This design was run with a modified .lib file in place of the original IHP SG13G2 PDK's. Gate delays, capacitances and power were changed (see the excerpt below), so these are not the results of the original IHP SG13G2. The PDK's .lef, .gds and wire RC files are unchanged.

--- src/rtl/dplca_txop_table_pkg.sv ---
// Shared encodings and constants for the DPLCA TXOP claim table.
package dplca_txop_table_pkg;

    localparam int unsigned TXOP_ID_W              = 8;
    localparam int unsigned CLAIM_W                = 1 << TXOP_ID_W;
    localparam int unsigned AGE_W                  = 8;
    localparam int unsigned DPLCA_AGING_CYCLES_DEF = 8;

    typedef enum logic [1:0] {
        BEACON = 2'b00,
        COMMIT = 2'b01,
        NONE   = 2'b10
    } rx_cmd_e;

    localparam logic ON   = 1'b1;
    localparam logic OFF  = 1'b0;
    localparam logic OK   = 1'b1;
    localparam logic FAIL = 1'b0;

    // Node count is max id + 1, held at the top of the 8-bit range.
    function automatic logic [TXOP_ID_W-1:0] sat_inc(input logic [TXOP_ID_W-1:0] v);
        return (v == {TXOP_ID_W{1'b1}}) ? v : TXOP_ID_W'(v + 1'b1);
    endfunction

endpackage

--- src/rtl/dplca_beacon_detect.sv ---
// Tracks the previous rx command and strobes the first clock of each beacon.
module dplca_beacon_detect
    import dplca_txop_table_pkg::*;
(
    input  logic       clk,
    input  logic       plca_reset_n,
    input  logic [1:0] rx_cmd,
    output logic       beacon_edge_c
);

    logic [1:0] rx_cmd_q;
    logic [1:0] rx_cmd_d;

    always_comb begin
        rx_cmd_d = rx_cmd;
    end

    // History resets to BEACON so reset release never looks like an edge.
    always_ff @(posedge clk) begin
        if (!plca_reset_n) begin
            rx_cmd_q <= BEACON;
        end else begin
            rx_cmd_q <= rx_cmd_d;
        end
    end

    assign beacon_edge_c = (rx_cmd == BEACON) && (rx_cmd_q != BEACON);

endmodule

--- src/rtl/dplca_txop_table.sv ---
// Per-TXOP claim accumulation across beacon cycles with windowed aging,
// publishing the claim table and node count at each beacon boundary.
module dplca_txop_table
    import dplca_txop_table_pkg::*;
#(
    parameter int unsigned DPLCA_AGING_CYCLES = DPLCA_AGING_CYCLES_DEF
) (
    input  logic               clk,
    input  logic               plca_reset_n,
    input  logic               dplca_aging,
    input  logic [1:0]         rx_cmd,
    input  logic               txop_valid,
    input  logic [7:0]         txop_id,
    input  logic               txop_claimed,
    output logic [CLAIM_W-1:0] txop_claim_table,
    output logic [7:0]         dplca_txop_id,
    output logic [7:0]         dplca_txop_node_count,
    output logic               dplca_txop_table_upd,
    output logic               dplca_new_age
);

    localparam logic [AGE_W-1:0] AGE_LAST = AGE_W'(DPLCA_AGING_CYCLES - 1);

    logic                 beacon_edge_c;

    logic [CLAIM_W-1:0]   table_q,   table_d;
    logic [CLAIM_W-1:0]   cur_q,     cur_d;
    logic [CLAIM_W-1:0]   win_q,     win_d;
    logic [AGE_W-1:0]     age_q,     age_d;
    logic [TXOP_ID_W-1:0] max_q,     max_d;
    logic [TXOP_ID_W-1:0] id_q,      id_d;
    logic [TXOP_ID_W-1:0] cnt_q,     cnt_d;
    logic                 upd_q,     upd_d;
    logic                 new_age_q, new_age_d;

    logic [CLAIM_W-1:0]   cur_n;
    logic [TXOP_ID_W-1:0] max_n;

    dplca_beacon_detect u_beacon_detect (
        .clk           (clk),
        .plca_reset_n  (plca_reset_n),
        .rx_cmd        (rx_cmd),
        .beacon_edge_c (beacon_edge_c)
    );

    // Capture, boundary publish and aging; a TXOP on the edge clock belongs to the ending cycle.
    always_comb begin
        table_d   = table_q;
        cur_d     = cur_q;
        win_d     = win_q;
        age_d     = age_q;
        max_d     = max_q;
        id_d      = id_q;
        cnt_d     = cnt_q;
        upd_d     = 1'b0;
        new_age_d = 1'b0;
        cur_n     = cur_q;
        max_n     = max_q;

        if (dplca_aging == OFF) begin
            table_d = '0;
            cur_d   = '0;
            win_d   = '0;
            age_d   = '0;
            max_d   = '0;
            id_d    = '0;
        end else begin
            if (txop_valid) begin
                id_d = txop_id;
                if (txop_claimed) begin
                    cur_n[txop_id] = 1'b1;
                end
                if (txop_id > max_n) begin
                    max_n = txop_id;
                end
            end
            cur_d = cur_n;
            max_d = max_n;

            if (beacon_edge_c) begin
                if (age_q == AGE_LAST) begin
                    table_d   = win_q | cur_n;
                    win_d     = '0;
                    age_d     = '0;
                    new_age_d = 1'b1;
                end else begin
                    table_d = table_q | cur_n;
                    win_d   = win_q | cur_n;
                    age_d   = AGE_W'(age_q + 1'b1);
                end
                upd_d = 1'b1;
                cnt_d = sat_inc(max_n);
                cur_d = '0;
                max_d = '0;
                id_d  = '0;
            end
        end
    end

    always_ff @(posedge clk) begin
        if (!plca_reset_n) begin
            table_q   <= '0;
            cur_q     <= '0;
            win_q     <= '0;
            age_q     <= '0;
            max_q     <= '0;
            id_q      <= '0;
            cnt_q     <= '0;
            upd_q     <= 1'b0;
            new_age_q <= 1'b0;
        end else begin
            table_q   <= table_d;
            cur_q     <= cur_d;
            win_q     <= win_d;
            age_q     <= age_d;
            max_q     <= max_d;
            id_q      <= id_d;
            cnt_q     <= cnt_d;
            upd_q     <= upd_d;
            new_age_q <= new_age_d;
        end
    end

    assign txop_claim_table      = table_q;
    assign dplca_txop_id         = id_q;
    assign dplca_txop_node_count = cnt_q;
    assign dplca_txop_table_upd  = upd_q;
    assign dplca_new_age         = new_age_q;

endmodule

--- config.mk ---
export PLATFORM = ihp-sg13g2
export DESIGN_NAME = dplca_txop_table
export DESIGN_NICKNAME = d
export VERILOG_FILES = /design/src/rtl/dplca_txop_table_pkg.sv /design/src/rtl/dplca_beacon_detect.sv /design/src/rtl/dplca_txop_table.sv
export SDC_FILE = /design/constraint.sdc
export NUM_CORES = 1
export LEC_CHECK = 0
export BUFFER_PORTS_ARGS = -buffer_cell sg13g2_buf_2
export CORE_MARGIN = 20
export CORE_UTILIZATION = 40
export CTS_BUF_LIST = sg13g2_buf_8
export CTS_CLUSTER_DIAMETER = 40
export DETAILED_ROUTE_END_ITERATION = 16
export LIB_FILES = /design/modified/sg13g2_stdcell_typ_1p20V_25C.lib
export PLACE_DENSITY = 0.67
export SKIP_LAST_GASP = 1
export SYNTH_ARGS = -nofsm -noshare
export SYNTH_HDL_FRONTEND = slang
export SYNTH_SLANG_ARGS = --single-unit
--- constraint.sdc ---
create_clock -name clk -period 2.4 [get_ports clk]
set_input_delay 0.48 -clock clk [delete_from_list [all_inputs] [get_ports clk]]
set_output_delay 0.48 -clock clk [all_outputs]
set_load 0.01 [all_outputs]
--- ihp-sg13g2_excerpts/config.mk ---
# From ihp-sg13g2/config.mk (excerpt)
# A value set with ?= is a default, which the design's own settings replace.
export DONT_USE_CELLS += \
sg13g2_lgcp_1 \
sg13g2_sighold \
sg13g2_slgcp_1 \
sg13g2_dfrbp_2
export CORE_MARGIN ?= 17.5
export PLACE_DENSITY ?= 0.65
export MIN_ROUTING_LAYER    ?= Metal2
export MAX_ROUTING_LAYER    ?= Metal5
--- ihp-sg13g2_excerpts/tech.lef ---
# From ihp-sg13g2/lef/sg13g2_tech.lef (excerpt)
LAYER Metal1
  TYPE ROUTING ;
  DIRECTION HORIZONTAL ;
  PITCH 0.42 ;
  WIDTH 0.16 ;
END Metal1
LAYER Metal2
  TYPE ROUTING ;
  DIRECTION VERTICAL ;
  PITCH 0.48 ;
  WIDTH 0.20 ;
END Metal2
LAYER Metal3
  TYPE ROUTING ;
  DIRECTION HORIZONTAL ;
  PITCH 0.42 ;
  WIDTH 0.20 ;
END Metal3
LAYER Metal4
  TYPE ROUTING ;
  DIRECTION VERTICAL ;
  PITCH 0.48 ;
  WIDTH 0.20 ;
END Metal4
LAYER Metal5
  TYPE ROUTING ;
  DIRECTION HORIZONTAL ;
  PITCH 0.42 ;
  WIDTH 0.20 ;
END Metal5
# From ihp-sg13g2/lef/sg13g2_stdcell.lef (excerpt)
SITE CoreSite
  CLASS CORE ;
  SIZE 0.48 BY 3.78 ;
END CoreSite
--- ihp-sg13g2_excerpts/setRC.tcl ---
# From ihp-sg13g2/setRC.tcl (excerpt)
# Resistance in kohm and capacitance in pF, per um of wire. Final timing uses extracted values instead.
set_layer_rc -layer Metal2 -resistance 2.53519E-03 -capacitance 1.69121E-04
set_layer_rc -layer Metal3 -resistance 1.54329E-03 -capacitance 1.82832E-04
set_layer_rc -layer Metal4 -resistance 6.31424E-04 -capacitance 1.66454E-04
set_layer_rc -layer Metal5 -resistance 6.84051E-04 -capacitance 8.57431E-05
set_wire_rc -signal -resistance 2.07259E-03 -capacitance 1.73072E-04
set_wire_rc -clock -resistance 2.48603E-03 -capacitance 1.44812E-04
--- ihp-sg13g2_excerpts/modified/cells.lib ---
/* modified .lib: these are not the original PDK's values */
/* An excerpt, not the whole library; the values are the modified ones that the flow read. Cells:
   for some kinds of gate, the type with the most instances after synthesis (run 1). It also covers
   part of the worst setup path after layout (run 1). Delay tables are given for some arcs of that
   path, cut to the rows and columns near its slews and loads. Further tables are examples, with
   their first few index points only. Other cells, attributes and tables are omitted. */
/* /design/modified/sg13g2_stdcell_typ_1p20V_25C.lib (modified) */
library (sg13g2_stdcell_typ_1p20V_25C) {
  delay_model : table_lookup;
  capacitive_load_unit (1,pf);
  leakage_power_unit : "1pW";
  time_unit : "1ns";
  voltage_unit : "1V";
  nom_voltage : 1.2;
  power_lut_template (POWER_7x7ds1) {
    variable_1 : input_transition_time;
    variable_2 : total_output_net_capacitance;
  }
  lu_table_template (TIMING_DELAY_7x7ds1) {
    variable_1 : input_net_transition;
    variable_2 : total_output_net_capacitance;
  }
  power_lut_template (passive_POWER_7x1ds1) {
    variable_1 : input_transition_time;
  }
  cell (sg13g2_a21oi_1) {
    area : 9.072;
    cell_leakage_power : 141.951;
    pin (Y) {
      direction : "output";
      function : "!((A1*A2)+B1)";
      timing () {
        related_pin : "A1";
        timing_sense : negative_unate;
        timing_type : combinational;
        cell_fall (TIMING_DELAY_7x7ds1) {
          index_1 ("0.0966, 0.174");
          index_2 ("0.001, 0.0234");
          values ( \
            "0.0933403, 0.23975", \
            "0.118138, 0.290001" \
          );
        }
      }
      internal_power () {
        related_pin : "B1";
        rise_power (POWER_7x7ds1) {
          index_1 ("0.0186, 0.0966");
          index_2 ("0.001, 0.0234, 0.039");
          values ( \
            "0.00260164, 0.00312072, 0.00307284", \
            "0.00253268, 0.00283201, 0.00288773" \
          );
        }
      }
    }
    pin (A1) {
      direction : "input";
      capacitance : 0.00355643;
    }
    pin (A2) {
      direction : "input";
      capacitance : 0.0035984;
    }
    pin (B1) {
      direction : "input";
      capacitance : 0.00339638;
    }
  }
  cell (sg13g2_and2_1) {
    area : 9.072;
    cell_leakage_power : 194.03;
    pin (X) {
      direction : "output";
      function : "(A*B)";
      timing () {
        related_pin : "A";
        timing_sense : positive_unate;
        timing_type : combinational;
        cell_rise (TIMING_DELAY_7x7ds1) {
          index_1 ("0.0186, 0.0966");
          index_2 ("0.001, 0.0234");
          values ( \
            "0.0556899, 0.113469", \
            "0.0827292, 0.141326" \
          );
        }
      }
    }
    pin (A) {
      direction : "input";
      capacitance : 0.00312735;
    }
    pin (B) {
      direction : "input";
      capacitance : 0.00311943;
    }
  }
  cell (sg13g2_buf_1) {
    area : 7.2576;
    cell_leakage_power : 119.142;
    pin (X) {
      direction : "output";
      function : "A";
    }
    pin (A) {
      direction : "input";
      capacitance : 0.0024671;
    }
  }
  cell (sg13g2_buf_16) {
    area : 45.36;
    pin (X) {
      direction : "output";
      function : "A";
      timing () {
        related_pin : "A";
        timing_sense : positive_unate;
        timing_type : combinational;
        cell_rise (TIMING_DELAY_7x7ds1) {
          index_1 ("0.174, 0.3294");
          index_2 ("0.001, 0.3744");
          values ( \
            "0.140451, 0.232298", \
            "0.182703, 0.279615" \
          );
        }
      }
    }
    pin (A) {
      direction : "input";
      capacitance : 0.0185844;
    }
  }
  cell (sg13g2_dfrbpq_1) {
    area : 48.9888;
    cell_leakage_power : 551.357;
    pin (Q) {
      direction : "output";
      function : "IQ";
      timing () {
        related_pin : "CLK";
        timing_sense : non_unate;
        timing_type : rising_edge;
        cell_rise (TIMING_DELAY_7x7ds1) {
          index_1 ("0.0186, 0.0966");
          index_2 ("0.001, 0.0234");
          values ( \
            "0.221963, 0.31461", \
            "0.275314, 0.368777" \
          );
        }
      }
    }
    pin (CLK) {
      direction : "input";
      capacitance : 0.00354519;
      internal_power () {
        rise_power (passive_POWER_7x1ds1) {
          index_1 ("0.0186, 0.0966, 0.174");
          values ( \
            "0.0165702, 0.0159907, 0.0160303" \
          );
        }
      }
    }
    pin (D) {
      direction : "input";
      capacitance : 0.00181711;
    }
    pin (RESET_B) {
      direction : "input";
      capacitance : 0.00651092;
    }
    ff (IQ,IQN) {
      clear : "RESET_B'";
      clocked_on : "CLK";
      next_state : "D";
    }
  }
  cell (sg13g2_inv_1) {
    area : 5.4432;
    cell_leakage_power : 139.867;
    pin (Y) {
      direction : "output";
      function : "!(A)";
      timing () {
        related_pin : "A";
        timing_sense : negative_unate;
        timing_type : combinational;
        cell_rise (TIMING_DELAY_7x7ds1) {
          index_1 ("0.0186, 0.0966");
          index_2 ("0.001, 0.0234");
          values ( \
            "0.0259115, 0.10697", \
            "0.0501901, 0.160498" \
          );
        }
      }
    }
    pin (A) {
      direction : "input";
      capacitance : 0.00361299;
    }
  }
  cell (sg13g2_mux2_1) {
    area : 18.144;
    cell_leakage_power : 330.094;
    pin (X) {
      direction : "output";
      function : "(!S*A0)+(S*A1)";
      timing () {
        related_pin : "A0";
        timing_sense : positive_unate;
        timing_type : combinational;
        cell_rise (TIMING_DELAY_7x7ds1) {
          index_1 ("0.0186, 0.0966, 0.174");
          index_2 ("0.001, 0.0234");
          values ( \
            "0.108867, 0.206182", \
            "0.157805, 0.255578", \
            "0.191107, 0.290111" \
          );
        }
      }
    }
    pin (A0) {
      direction : "input";
      capacitance : 0.00305861;
    }
    pin (A1) {
      direction : "input";
      capacitance : 0.00317307;
    }
    pin (S) {
      direction : "input";
      capacitance : 0.00555534;
    }
  }
  cell (sg13g2_nand2_1) {
    area : 7.2576;
    cell_leakage_power : 90.1826;
    pin (Y) {
      direction : "output";
      function : "!(A*B)";
      timing () {
        related_pin : "A";
        timing_sense : negative_unate;
        timing_type : combinational;
        cell_rise (TIMING_DELAY_7x7ds1) {
          index_1 ("0.0186, 0.0966, 0.174");
          index_2 ("0.001, 0.0234, 0.039");
          values ( \
            "0.0272616, 0.104232, 0.156115", \
            "0.0524467, 0.155416, 0.209149", \
            "0.0650152, 0.19597, 0.256121" \
          );
        }
      }
    }
    pin (A) {
      direction : "input";
      capacitance : 0.0041846;
    }
    pin (B) {
      direction : "input";
      capacitance : 0.00431827;
    }
  }
  cell (sg13g2_nor2_1) {
    area : 7.2576;
    cell_leakage_power : 127.702;
    pin (Y) {
      direction : "output";
      function : "!(A+B)";
      internal_power () {
        related_pin : "B";
        rise_power (POWER_7x7ds1) {
          index_1 ("0.0186, 0.0966");
          index_2 ("0.001, 0.0234");
          values ( \
            "0.00246908, 0.0029309", \
            "0.00237688, 0.00265092" \
          );
        }
      }
    }
    pin (A) {
      direction : "input";
      capacitance : 0.0040441;
    }
    pin (B) {
      direction : "input";
      capacitance : 0.00388235;
    }
  }
  cell (sg13g2_nor3_1) {
    area : 9.072;
    pin (Y) {
      direction : "output";
      function : "!(A+B+C)";
      timing () {
        related_pin : "C";
        timing_sense : negative_unate;
        timing_type : combinational;
        cell_rise (TIMING_DELAY_7x7ds1) {
          index_1 ("0.0186, 0.0966, 0.174");
          index_2 ("0.001, 0.0234, 0.039");
          values ( \
            "0.0511221, 0.23799, 0.365041", \
            "0.074333, 0.265348, 0.392897", \
            "0.0896499, 0.293552, 0.42081" \
          );
        }
      }
    }
    pin (A) {
      direction : "input";
      capacitance : 0.0040046;
    }
    pin (B) {
      direction : "input";
      capacitance : 0.00401961;
    }
    pin (C) {
      direction : "input";
      capacitance : 0.00385535;
    }
  }
  cell (sg13g2_o21ai_1) {
    area : 9.072;
    cell_leakage_power : 162.099;
    pin (Y) {
      direction : "output";
      function : "!((A1+A2)*B1)";
      timing () {
        related_pin : "A1";
        timing_sense : negative_unate;
        timing_type : combinational;
        cell_rise (TIMING_DELAY_7x7ds1) {
          index_1 ("0.0186, 0.0966");
          index_2 ("0.001, 0.0234, 0.039");
          values ( \
            "0.0895676, 0.29966, 0.443519", \
            "0.127767, 0.343083, 0.48732" \
          );
        }
      }
    }
    pin (A1) {
      direction : "input";
      capacitance : 0.00455159;
    }
    pin (A2) {
      direction : "input";
      capacitance : 0.00450981;
    }
    pin (B1) {
      direction : "input";
      capacitance : 0.004333;
    }
  }
  cell (sg13g2_or2_1) {
    area : 9.072;
    cell_leakage_power : 191.875;
    pin (X) {
      direction : "output";
      function : "(A+B)";
      timing () {
        related_pin : "A";
        timing_sense : positive_unate;
        timing_type : combinational;
        cell_rise (TIMING_DELAY_7x7ds1) {
          index_1 ("0.0186, 0.0966, 0.174");
          index_2 ("0.001, 0.0234, 0.039");
          values ( \
            "0.062567, 0.135799, 0.184009", \
            "0.103819, 0.177631, 0.225901", \
            "0.130422, 0.205199, 0.253423" \
          );
        }
      }
    }
    pin (A) {
      direction : "input";
      capacitance : 0.00271563;
    }
    pin (B) {
      direction : "input";
      capacitance : 0.00252683;
    }
  }
  cell (sg13g2_tiehi) {
    area : 7.2576;
    cell_leakage_power : 83.6152;
    pin (L_HI) {
      direction : "output";
      function : "1";
    }
  }
  cell (sg13g2_xor2_1) {
    area : 14.5152;
    cell_leakage_power : 316.037;
    pin (X) {
      direction : "output";
      function : "(A^B)";
      timing () {
        related_pin : "A";
        timing_sense : non_unate;
        timing_type : combinational;
        cell_rise (TIMING_DELAY_7x7ds1) {
          index_1 ("0.0186, 0.0966");
          index_2 ("0.001, 0.0234");
          values ( \
            "0.085153, 0.276467", \
            "0.126642, 0.324462" \
          );
        }
      }
    }
    pin (A) {
      direction : "input";
      capacitance : 0.00810083;
    }
    pin (B) {
      direction : "input";
      capacitance : 0.00724121;
    }
  }
}
(results with the modified .lib)
Use of the excerpt's cells after synthesis (run 1):

Instances and area
* dfrbpq_1: count 804, total area 39387.0 sq um
* a21oi_1: count 791, total area 7176.0 sq um
* nor2_1: count 560, total area 4064.3 sq um
* nor3_1: count 526, total area 4771.9 sq um
* nand2_1: count 280, total area 2032.1 sq um
* buf_1: count 238, total area 1727.3 sq um
* o21ai_1: count 15, total area 136.1 sq um
* xor2_1: count 11, total area 159.7 sq um
* and2_1: count 9, total area 81.6 sq um
* inv_1: count 7, total area 38.1 sq um
* mux2_1: count 5, total area 90.7 sq um
* or2_1: count 4, total area 36.3 sq um
* buf_16: count 1, total area 45.4 sq um
* tiehi: count 1, total area 7.3 sq um
* types not in the excerpt (15): count 437, total area 5078.5 sq um
* all cells: count 3689, total area 64832.1 sq um

Slew, load and delay along the final worst setup path (run 1):

Extracted parasitics: loads include the wires, and delays are computed at the effective capacitance, not at the whole load.

* path kind: register to register
* clock arrival at the launching flip-flop: 0.5666 ns

Arcs
* dfrbpq_1: timing arc CLK -> Q, edges rise -> rise, wire delay to the input 0.0000 ns, input transition 0.0385 ns, output load 0.0070 pF, arc delay 0.2605 ns, arrival at the output 0.8271 ns
* nor2_1: timing arc A -> Y, edges rise -> fall, wire delay to the input 0.0001 ns, input transition 0.0551 ns, output load 0.0073 pF, arc delay 0.0507 ns, arrival at the output 0.8778 ns
* nor3_1: timing arc C -> Y, edges fall -> rise, wire delay to the input 0.0001 ns, input transition 0.0357 ns, output load 0.0286 pF, arc delay 0.2862 ns, arrival at the output 1.1641 ns
* buf_2: timing arc A -> X, edges rise -> rise, wire delay to the input 0.0007 ns, input transition 0.3537 ns, output load 0.0815 pF, arc delay 0.3345 ns, arrival at the output 1.4993 ns
* buf_16: timing arc A -> X, edges rise -> rise, wire delay to the input 0.0026 ns, input transition 0.2061 ns, output load 0.0967 pF, arc delay 0.1720 ns, arrival at the output 1.6738 ns
* buf_8: timing arc A -> X, edges rise -> rise, wire delay to the input 0.0012 ns, input transition 0.0523 ns, output load 0.0220 pF, arc delay 0.0957 ns, arrival at the output 1.7708 ns
* buf_1: timing arc A -> X, edges rise -> rise, wire delay to the input 0.0000 ns, input transition 0.0304 ns, output load 0.0752 pF, arc delay 0.3129 ns, arrival at the output 2.0837 ns
* buf_2: timing arc A -> X, edges rise -> rise, wire delay to the input 0.0037 ns, input transition 0.3687 ns, output load 0.0474 pF, arc delay 0.2825 ns, arrival at the output 2.3700 ns
* a21oi_1: timing arc A1 -> Y, edges rise -> fall, wire delay to the input 0.0003 ns, input transition 0.1272 ns, output load 0.0069 pF, arc delay 0.1443 ns, arrival at the output 2.5145 ns
* nor3_1: timing arc C -> Y, edges fall -> rise, wire delay to the input 0.0001 ns, input transition 0.1012 ns, output load 0.0060 pF, arc delay 0.1178 ns, arrival at the output 2.6324 ns

* arrival: 2.6325 ns
* required time: 2.7716 ns
* setup slack: 0.1390 ns

(results with the modified .lib)
==> qor.yml, run 1 <==
run_status:
  outcome: "complete, but fails checks"
  violations: "fanout limit"
timing:
  period_needed_ns: 2.26
  fin_crit_sh_pct: 94.2
  finalHoldViolations: 0
  timing.fmax_mhz: 442
  fin_tns_setup_ns: 0
  setup_viol: 0
  worst_pin_slew_ns: 0.467
  slew_headroom_pct: 81.4
  slew_violations: 0
  drv_fanout: 1
  skew_ns: 0.0180
route:
  drtIter0Drc: 1475
  wl_per_cell_um: 28.1
  via_per_inst: 5.55
  wl_metal3_um: 68300
  dr_total_vias: 29800
  wirelength_um: 151000
  ant_nets: 0
  firstDrtPassIters: 5
  dr_wl_metal4_um: 3790
  wl_metal2_um: 78700
  drc: 0
  top_layer_used: "Metal5"
global_routing:
  grt_overflow_total: 0
  antenna_found_initial: 0
  grtUsageTotal_pct: 9.75
  grt_pass1_wl_um: 223000
  first_global_vias: 30100
  grt_max_degree: 17
cts:
  cts_tree: "built"
  cts_buffers: 209
  clk_pin_slew_ns: 0.04
  max-clock-path-buffers: 4
  cts.htree.levels: 5
  cts-root-buf: "buf_8"
  worstSkewPairLatency_ns: 0.58
  cts_sinks: 804
critical_path:
  crit_family: "buffers and inverters"
  cp_slowest_cell: "buf_2"
  cp-start-kind: "flip-flop"
  path_depth: 9
  critical_path_class: "flip-flop to flip-flop"
  rr_startpoint: "u_beacon_detect.rx_cmd_q[0]$_SDFF_PN0_"
  worstPathRequired_ns: 2.77
  crit_buf_inv: 5
  reg2regPathDepth: 9
  critPathCapture: "txop_claim_table[21]$_SDFFE_PN0P_"
  worstSetupStartpoint: "u_beacon_detect.rx_cmd_q[0]$_SDFF_PN0_"
  critical-path-max-stage-delay_ns: 0.33
  worstPathMaxFanout: 8
  arrival_ns: 2.63
  crit_chain: "nor2_1 -> nor3_1 -> buf_2 -> buf_16 -> buf_8 -> buf_1 -> buf_2 -> a21oi_1 -> nor3_1"
  endpoint_kind: "flip-flop"
  r2r-end: "txop_claim_table[21]$_SDFFE_PN0P_"
  rrSetupSlack_ns: 0.14
synthesis:
  yosysSeqAreaShare_pct: 60.8
  syn_area_um2: 64800
  synthFlopType: "dfrbpq_1"
  yosysMostFrequentCell: "dfrbpq_1"
  yosysWarnings: 1
  syn_inst: 3689
  yosys-top-cells-area: "dfrbpq_1 61%, a21oi_1 11%, nor3_1 7.4%"
  synth_cell_type_count: 29
  ys_ff_latch: 804
  yosys.area_share.simple_pct: 17.9
  synth_xor_area_share_pct: 0.425
  synth_compound_area_share_pct: 16.4
  postSynthAreaPerCell_um2: 17.6
  synth_top_area_share_pct: 60.8
  synth_comb_area_leader: "simple AND/OR/NAND/NOR gates"
  netlist_top_cells_count: "804 x dfrbpq_1, 791 x a21oi_1, 560 x nor2_1, 526 x nor3_1, 280 x nand2_1"
  synth.area.mux_share_pct: 0.140
  synth_largest_area_cell: "dfrbpq_1"
die:
  die_w_um: 443
  pin_count: 289
  taps: 0
  coreArea_um2: 160000
  dieHeight_um: 443
  start_util_pct: 40.6
  rows: 105
  die_area_um2: 196000
power:
  peakVddDrop_mv: 6.24
  p_leak_nw: 7270
  power.density_nw_per_um2: 485
  finalPower_w: 0.0403
placement:
  portBuffers: 288
  gp_congestion: 0.518
  hpwl_um: 117000
  placed_area_um2: 76800
  dp.cells: 5045
layout:
  final_cell_count_no_fill: 5368
  final_nets: 5274
  area_growth_pct: 28.4
  fillCellCount: 8903
  antenna_cells: 0
  drive_gt1_share_pct: 15.6
  stdcell_area_um2: 83300
run:
  max_cap_violations: 0
hold_path:
  min_path_type: "input pin to flip-flop"
stage by stage:
stage | setup WS (ns) | hold slack, ns | util [%]
after floorplan | 0.328 | 0.385 | -
final | 0.139 | 0.112 | 52.1
after global placement | -0.121 | 0.395 | 48.1
after detailed placement | -0.173 | 0.400 | 48.1
after global routing | -0.00761 | 0.0134 | 52.1
after CTS | 0.109 | 0.0263 | 52.1
repair_timing:
| item | 4_1_cts | 5_1_grt |
|---|---|---|
| endpoints found under the hold margin | 0 | 2 |
| setup buffers | 0 | 1 |
| endpoints found under the setup margin | 0 | 10 |
| hold buffers | 0 | 2 |
| resized for setup | 0 | 1 |
cell type report:
class,instances,area (µm²),area share [%]
repair buffers,900,9020,10.8
clock buffers,244,5760,6.91
multi-input cells,2533,22600,27.1
flip-flops and latches,804,39400,47.3
inverters,7,38.1,0.0458
tie cells,804,5840,7.01
clock inverters,76,615,0.739
how the worst min path moves through the flow:
stage | from | to | depth (start not counted)
floorplan | win_q[0]$_SDFFE_PN0P_ | win_q[0]$_SDFFE_PN0P_ | 2
global placement | win_q[224]$_SDFFE_PN0P_ | win_q[224]$_SDFFE_PN0P_ | 2
detailed placement | txop_claim_table[220]$_SDFFE_PN0P_ | txop_claim_table[220]$_SDFFE_PN0P_ | 2
CTS | rx_cmd[0] | u_beacon_detect.rx_cmd_q[0]$_SDFF_PN0_ | 2
global route | plca_reset_n | u_beacon_detect.rx_cmd_q[1]$_SDFF_PN0_ | 2
finish | plca_reset_n | u_beacon_detect.rx_cmd_q[1]$_SDFF_PN0_ | 2
power breakdown:
| part | switching [W] | internal (W) |
|---|---|---|
| combinational | 0.000642 | 0.000229 |
| clock | 0.00502 | 0.00727 |
| sequential | 0.00000867 | 0.0272 |
sequential cells by signal (all words and copies together), names as in the netlist:
name                      cells
age_q                         8
cur_q                       256
dplca_new_age                 1
dplca_txop_id                 8
dplca_txop_node_count         8
dplca_txop_table_upd          1
max_q                         8
txop_claim_table            256
u_beacon_detect.rx_cmd_q      2
win_q                       256
cells by family (layout without fill, tap and decap cells):
family / Yosys count / count (layout)
AND/OR/NAND/NOR: 1441 / 1441
flip-flops: 804 / 804
other: 1 / 804
XOR/XNOR: 19 / 19
multiplexers: 5 / 5
buffers and inverters: 351 / 1227
AO/OA/AOI/OAI: 1068 / 1068
layer usage:
metal	track usage (%)	vias to the layer above
Metal1	-	15800
Metal2	23.4	13500
Metal3	16.1	521
Metal4	0.210	2
Metal5	0	-
layout by cell type, fill, tap and decap left out, types with 3 or more instances in the layout:
master    instances
xnor2_1           8
inv_1            26
a21o_1          259
and2_1            9
buf_2           408
buf_1           364
and3_1            3
nand2b_1         20
nor2b_1          17
xor2_1           11
buf_16            3
mux2_1            5
or2_1             4
inv_2            34
nor4_1            5
nand4_1           5
inv_4            21
nand3_1           8
nand2_1         280
o21ai_1          15
a21oi_1         791
buf_8           324
tiehi           804
nor2_1          560
buf_4            43
nor3_1          526
dfrbpq_1        804
Power figures use the tool's default switching activity.
==> run 2: changes to the inputs <==
- CORE_UTILIZATION: 40 -> 30
- PLACE_DENSITY: 0.67 -> 0.55
(results with the modified .lib)
==> run 2 against run 1 <==
The run still ends with fanout limit unresolved; sequential share of layout area down 0.54 points; cell count grew 1.5%; die area grew 30%; register-to-register slack better by 0.04 ns; wire length rose by 6.8%; flip-flop and latch count is the same; total power up 4.3%; largest cell class unchanged; critical path type unchanged; via count decreased by 0.76%; global-route usage is 1.7 points lower; clock-buffer cell count rose by 40; clock power grew 14%; clock skew increased by 0.0079 ns.
==> qor.yml, run 2 (synthesis gave the netlist of run 1 again) <==
route:
  drtIter0Drc: 1226
  drc: 0
  wl_metal3_um: 77300
  wirelength_um: 161000
  ant_nets: 0
  via_per_inst: 5.43
  dr_total_vias: 29600
  wl_per_cell_um: 29.6
  wl_metal2_um: 81400
  firstDrtPassIters: 5
  dr_wl_metal4_um: 2320
die:
  die_area_um2: 255000
  rows: 122
  start_util_pct: 30.3
  dieHeight_um: 505
  die_w_um: 505
  taps: 0
  pin_count: 289
  coreArea_um2: 214000
power:
  power.density_nw_per_um2: 499
  peakVddDrop_mv: 12.5
  p_leak_nw: 12000
layout:
  antenna_cells: 0
  area_growth_pct: 29.9
  stdcell_area_um2: 84200
  drive_gt1_share_pct: 15.7
  final_cell_mix: "804 x dfrbpq_1, 804 x tiehi, 791 x a21oi_1"
  fillCellCount: 13500
  final_nets: 5315
  final_cell_count_no_fill: 5447
  seqCellArea_um2: 39400
  multi_input_area_um2: 22600
critical_path:
  crit_family: "compound AO/OA/AOI/OAI gates"
  cp_slowest_cell: "dfrbpq_1"
  critical_path_class: "flip-flop to flip-flop"
  worstPathMaxFanout: 8
  arrival_ns: 2.61
  worstPathRequired_ns: 2.79
  crit_buf_inv: 2
  critical-path-max-stage-delay_ns: 0.36
  cp-start-kind: "flip-flop"
  worstSetupStartpoint: "max_q[7]$_SDFF_PP0_"
  crit_chain: "xor2_1 -> nor4_1 -> a221oi_1 -> a21oi_1 -> buf_4 -> buf_4 -> mux2_1 -> a21oi_1"
  endpoint_kind: "flip-flop"
  rr_startpoint: "max_q[7]$_SDFF_PP0_"
global_routing:
  grt_pass1_wl_um: 236000
  grtUsageTotal_pct: 8.01
  first_global_vias: 30900
  grt_max_degree: 17
  antenna_found_initial: 0
  grt_overflow_total: 0
run_status:
  violations: "fanout limit"
  outcome: "complete, but fails checks"
cts:
  max-clock-path-buffers: 4
  cts_buffers: 240
  worstSkewPairLatency_ns: 0.60
  cts-root-buf: "buf_8"
  postCtsSetupRepairBufs: 0
  cts_tree: "built"
  cts.htree.levels: 5
  clk_pin_slew_ns: 0.04
  cts_sinks: 804
timing:
  period_needed_ns: 2.22
  slew_headroom_pct: 82.0
  setup_viol: 0
  timing.fmax_mhz: 450
  fin_crit_sh_pct: 92.5
  drv_fanout: 1
  slew_violations: 0
  finalHoldViolations: 0
  worst_pin_slew_ns: 0.452
  rsz0062_at_grt: "false"
  skew_ns: 0.0259
  setup_ws_ns: 0.179
placement:
  placed_area_um2: 76600
  dp.cells: 5055
  hpwl_um: 124000
  portBuffers: 288
  gp_congestion: 0.530
  place_ws_ns: -0.486
hold_path:
  hp-start: "txop_id[0]"
  min_path_type: "input pin to flip-flop"
run:
  max_cap_violations: 0
-- run 2: cell count changes in the layout (fill, tap and decap cells not counted) --
cell | previous run | this run
buf_1 | 364 | 406
buf_8 | 324 | 352
buf_2 | 408 | 392
inv_1 | 26 | 42
inv_4 | 21 | 29
buf_4 | 43 | 39
inv_2 | 34 | 37
inv_8 | 2 | 4
buf_16 | 3 | 2
dlygate4sd3_1 | 2 | 3
-- run 2: final timing paths --
path	to	slack (ns)	depth (start not counted)
worst max-delay path	dplca_txop_node_count[7]$_SDFFE_PN0P_	0.18	8
worst min-delay path	dplca_txop_id[0]$_SDFFE_PP0P_	0.25	3
worst max register to register	dplca_txop_node_count[7]$_SDFFE_PN0P_	0.18	8
worst min register to register	win_q[184]$_SDFFE_PN0P_	0.41	2
-- run 2: metrics by stage --
step                      utilization, %  setup TNS, ns  hold WS (ns)  total power (W)
final                               39.3              0         0.250           0.0421
after global routing                39.3              0         0.121           0.0429
after CTS                           39.3              0       0.00961           0.0421
after detailed placement            35.8         -58.72         0.400           0.0283
after global placement              35.7         -11.23         0.396           0.0283
after floorplan                        -              0         0.385           0.0280
-- run 2: layout make-up --
class / instances / share of cell area [%]
Multi-Input combinational cell: 2533 / 26.8
Clock inverter: 105 / 1.01
Inverter: 7 / 0.0452
Clock buffer: 284 / 7.95
Timing Repair Buffer: 910 / 10.5
Sequential cell: 804 / 46.8
Tie cell: 804 / 6.93
-- run 2: power breakdown --
part / total (W) / internal, W / switching, W
registers: 0.0272 / 0.0272 / 0.00000850
logic: 0.000840 / 0.000197 / 0.000642
clock network: 0.0140 / 0.00850 / 0.00552
total: 0.0421 / 0.0359 / 0.00618
-- run 2: metal layers --
| metal | vias to the layer above | global-route usage [%] | share of wire [%] |
|---|---|---|---|
| Metal1 | 15900 | - | - |
| Metal2 | 13300 | 18.2 | 51 |
| Metal3 | 334 | 14.1 | 48 |
| Metal4 | 4 | 0.0290 | 1.4 |
| Metal5 | - | 0 | 0.034 |
-- run 2: worst reg2reg max path: cells and delay by family, from the launching register on --
kind                   cells  stage delay, ns
AO/OA/AOI/OAI              3            0.52
multiplexers               1            0.23
buffers and inverters      2            0.36
XOR/XNOR                   1            0.24
AND/OR/NAND/NOR            1            0.31
flip-flops                 1            0.36
-- run 2: what timing repair did --
| action | CTS | global route |
|---|---|---|
| gates cloned | 0 | 0 |
| pin swaps | 0 | 0 |
| hold buffers | 2 | 1 |
| gates resized for setup | 1 | 3 |
| hold endpoints to repair | 2 | 2 |
| endpoints found under the setup margin | 90 | 30 |
==> run 3: changes to the inputs <==
- CORE_UTILIZATION: 30 -> 36
- PLACE_DENSITY: 0.55 -> 0.62
(results with the modified .lib)
==> run 3 against run 2 <==
The flow still finishes with violations (fanout limit); clock-buffer cell count shrank 5; design area shrank 0.12%; total power shrank 0.46%; via count grew 0.84%; sequential share of layout area grew 0.058 points; clock skew grew 0.018 ns; wire length shrank 4.3%; setup slack gained 0.028 ns; combinational power is essentially flat; flip-flop and latch count is the same; worst hold slack lost 0.15 ns; register-to-register slack gained 0.03 ns; critical path type unchanged; critical endpoint is now txop_claim_table[139]$_SDFFE_PN0P_; largest cell class unchanged.
==> qor.yml, run 3 (synthesis gave the netlist of run 1 again) <==
global_routing:
  first_global_vias: 30600
  grt_max_degree: 17
  grt_pass1_wl_um: 228000
  antenna_found_initial: 0
  grtUsageTotal_pct: 9.06
  grt_overflow_total: 0
layout:
  antenna_cells: 0
  seqCellArea_um2: 39400
  fin_util_pct: 47.3
  final_cell_mix: "804 x dfrbpq_1, 804 x tiehi, 791 x a21oi_1"
  area_growth_pct: 29.7
  final_cell_count_no_fill: 5437
  final_nets: 5298
  drive_gt1_share_pct: 16.1
  multi_input_area_um2: 22600
  fillCellCount: 10400
route:
  dr_total_vias: 29800
  firstDrtPassIters: 4
  wirelength_um: 154000
  wl_per_cell_um: 28.3
  via_per_inst: 5.49
  drc: 0
  ant_nets: 0
  drtIter0Drc: 1560
timing:
  setup_viol: 0
  drv_fanout: 1
  fin_crit_sh_pct: 91.3
  rsz0062_at_grt: "true"
  period_needed_ns: 2.19
  finalHoldViolations: 0
  skew_ns: 0.0438
  timing.fmax_mhz: 456
  slew_headroom_pct: 80.4
  slew_violations: 0
  worst_pin_slew_ns: 0.492
critical_path:
  critical_path_class: "flip-flop to flip-flop"
  worstPathRequired_ns: 2.80
  worstSetupStartpoint: "age_q[3]$_SDFFE_PN0P_"
  reg2regPathDepth: 9
  r2r-end: "txop_claim_table[139]$_SDFFE_PN0P_"
  arrival_ns: 2.59
  endpoint_kind: "flip-flop"
  rr_startpoint: "age_q[3]$_SDFFE_PN0P_"
  cp-start-kind: "flip-flop"
  rrSetupSlack_ns: 0.21
  worstPathMaxFanout: 8
  critPathCapture: "txop_claim_table[139]$_SDFFE_PN0P_"
die:
  start_util_pct: 36.5
  die_w_um: 464
  taps: 0
  rows: 111
  pin_count: 289
  die_area_um2: 216000
  coreArea_um2: 178000
  dieHeight_um: 464
power:
  power.density_nw_per_um2: 498
  peakVddDrop_mv: 10.2
  p_leak_nw: 8810
cts:
  cts_buffers: 227
  clk_pin_slew_ns: 0.04
  max-clock-path-buffers: 4
  worstSkewPairLatency_ns: 0.61
  cts-root-buf: "buf_8"
  cts_tree: "built"
  cts.htree.levels: 5
  cts_sinks: 804
placement:
  gp_congestion: 0.518
  dp.cells: 5053
  hpwl_um: 120000
  portBuffers: 288
run_status:
  outcome: "complete, but fails checks"
  violations: "fanout limit"
run:
  max_cap_violations: 0
hold_path:
  min_path_type: "input pin to flip-flop"
run 3: metal layers:
layer | GRT usage, % | vias up | wire (µm)
Metal1 | - | 15900 | -
Metal2 | 21.7 | 13500 | 81200
Metal3 | 15.0 | 428 | 69400
Metal4 | 0.161 | 2 | 3470
Metal5 | 0 | - | 60
run 3: worst min path at each step:
stage,start,cells after the start,endpoint
final,rx_cmd[0],2,u_beacon_detect.rx_cmd_q[0]$_SDFF_PN0_
after global routing,rx_cmd[0],2,u_beacon_detect.rx_cmd_q[0]$_SDFF_PN0_
after CTS,rx_cmd[1],2,u_beacon_detect.rx_cmd_q[1]$_SDFF_PN0_
after detailed placement,txop_claim_table[130]$_SDFFE_PN0P_,2,txop_claim_table[130]$_SDFFE_PN0P_
after global placement,win_q[91]$_SDFFE_PN0P_,2,win_q[91]$_SDFFE_PN0P_
after floorplan,win_q[0]$_SDFFE_PN0P_,2,win_q[0]$_SDFFE_PN0P_
run 3: final cells by class:
class                   instances  area share, %
clock buffers                 279           7.82
clock inverters               104           1.04
inverters                       7         0.0453
multi-input cells            2533           26.9
flip-flops and latches        804           46.8
tie cells                     804           6.94
repair buffers                906           10.5
run 3: critical path, stage by stage, from the launching register on:
cell and delay (ns):
dfrbpq_1 0.32, nor4_1 0.17, nor2b_1 0.16, nand4_1 0.22, buf_4 0.25, buf_1 0.25, buf_1 0.30, nand2_1 0.10
a21oi_1 0.11, nor3_1 0.12
run 3: power breakdown:
group / switching [W] / internal, W
clock: 0.00547 / 0.00838
sequential: 0.00000848 / 0.0272
combinational: 0.000634 / 0.000204
total: 0.00611 / 0.0357
run 3: repair_timing:
action / CTS / global route
endpoints found under the setup margin: 0 / 13
hold buffers: 0 / 0
setup buffers: 0 / 1
gates resized for setup: 0 / 2
run 3: metrics by stage:
| step | area (µm²) | setup WS [ns] | hold WS [ns] | total power (W) | TNS [ns] |
|---|---|---|---|---|---|
| finish | 84100 | 0.208 | 0.0951 | 0.0419 | 0 |
| global placement | 76600 | -0.107 | 0.395 | 0.0283 | -0.855 |
| detailed placement | 76600 | -0.123 | 0.398 | 0.0283 | -1.39 |
| global route | 84100 | -0.00227 | 0.0173 | 0.0426 | -0.00391 |
| CTS | 84100 | 0.138 | 0.0130 | 0.0419 | 0 |
| floorplan | 70700 | 0.328 | 0.385 | 0.0280 | 0 |
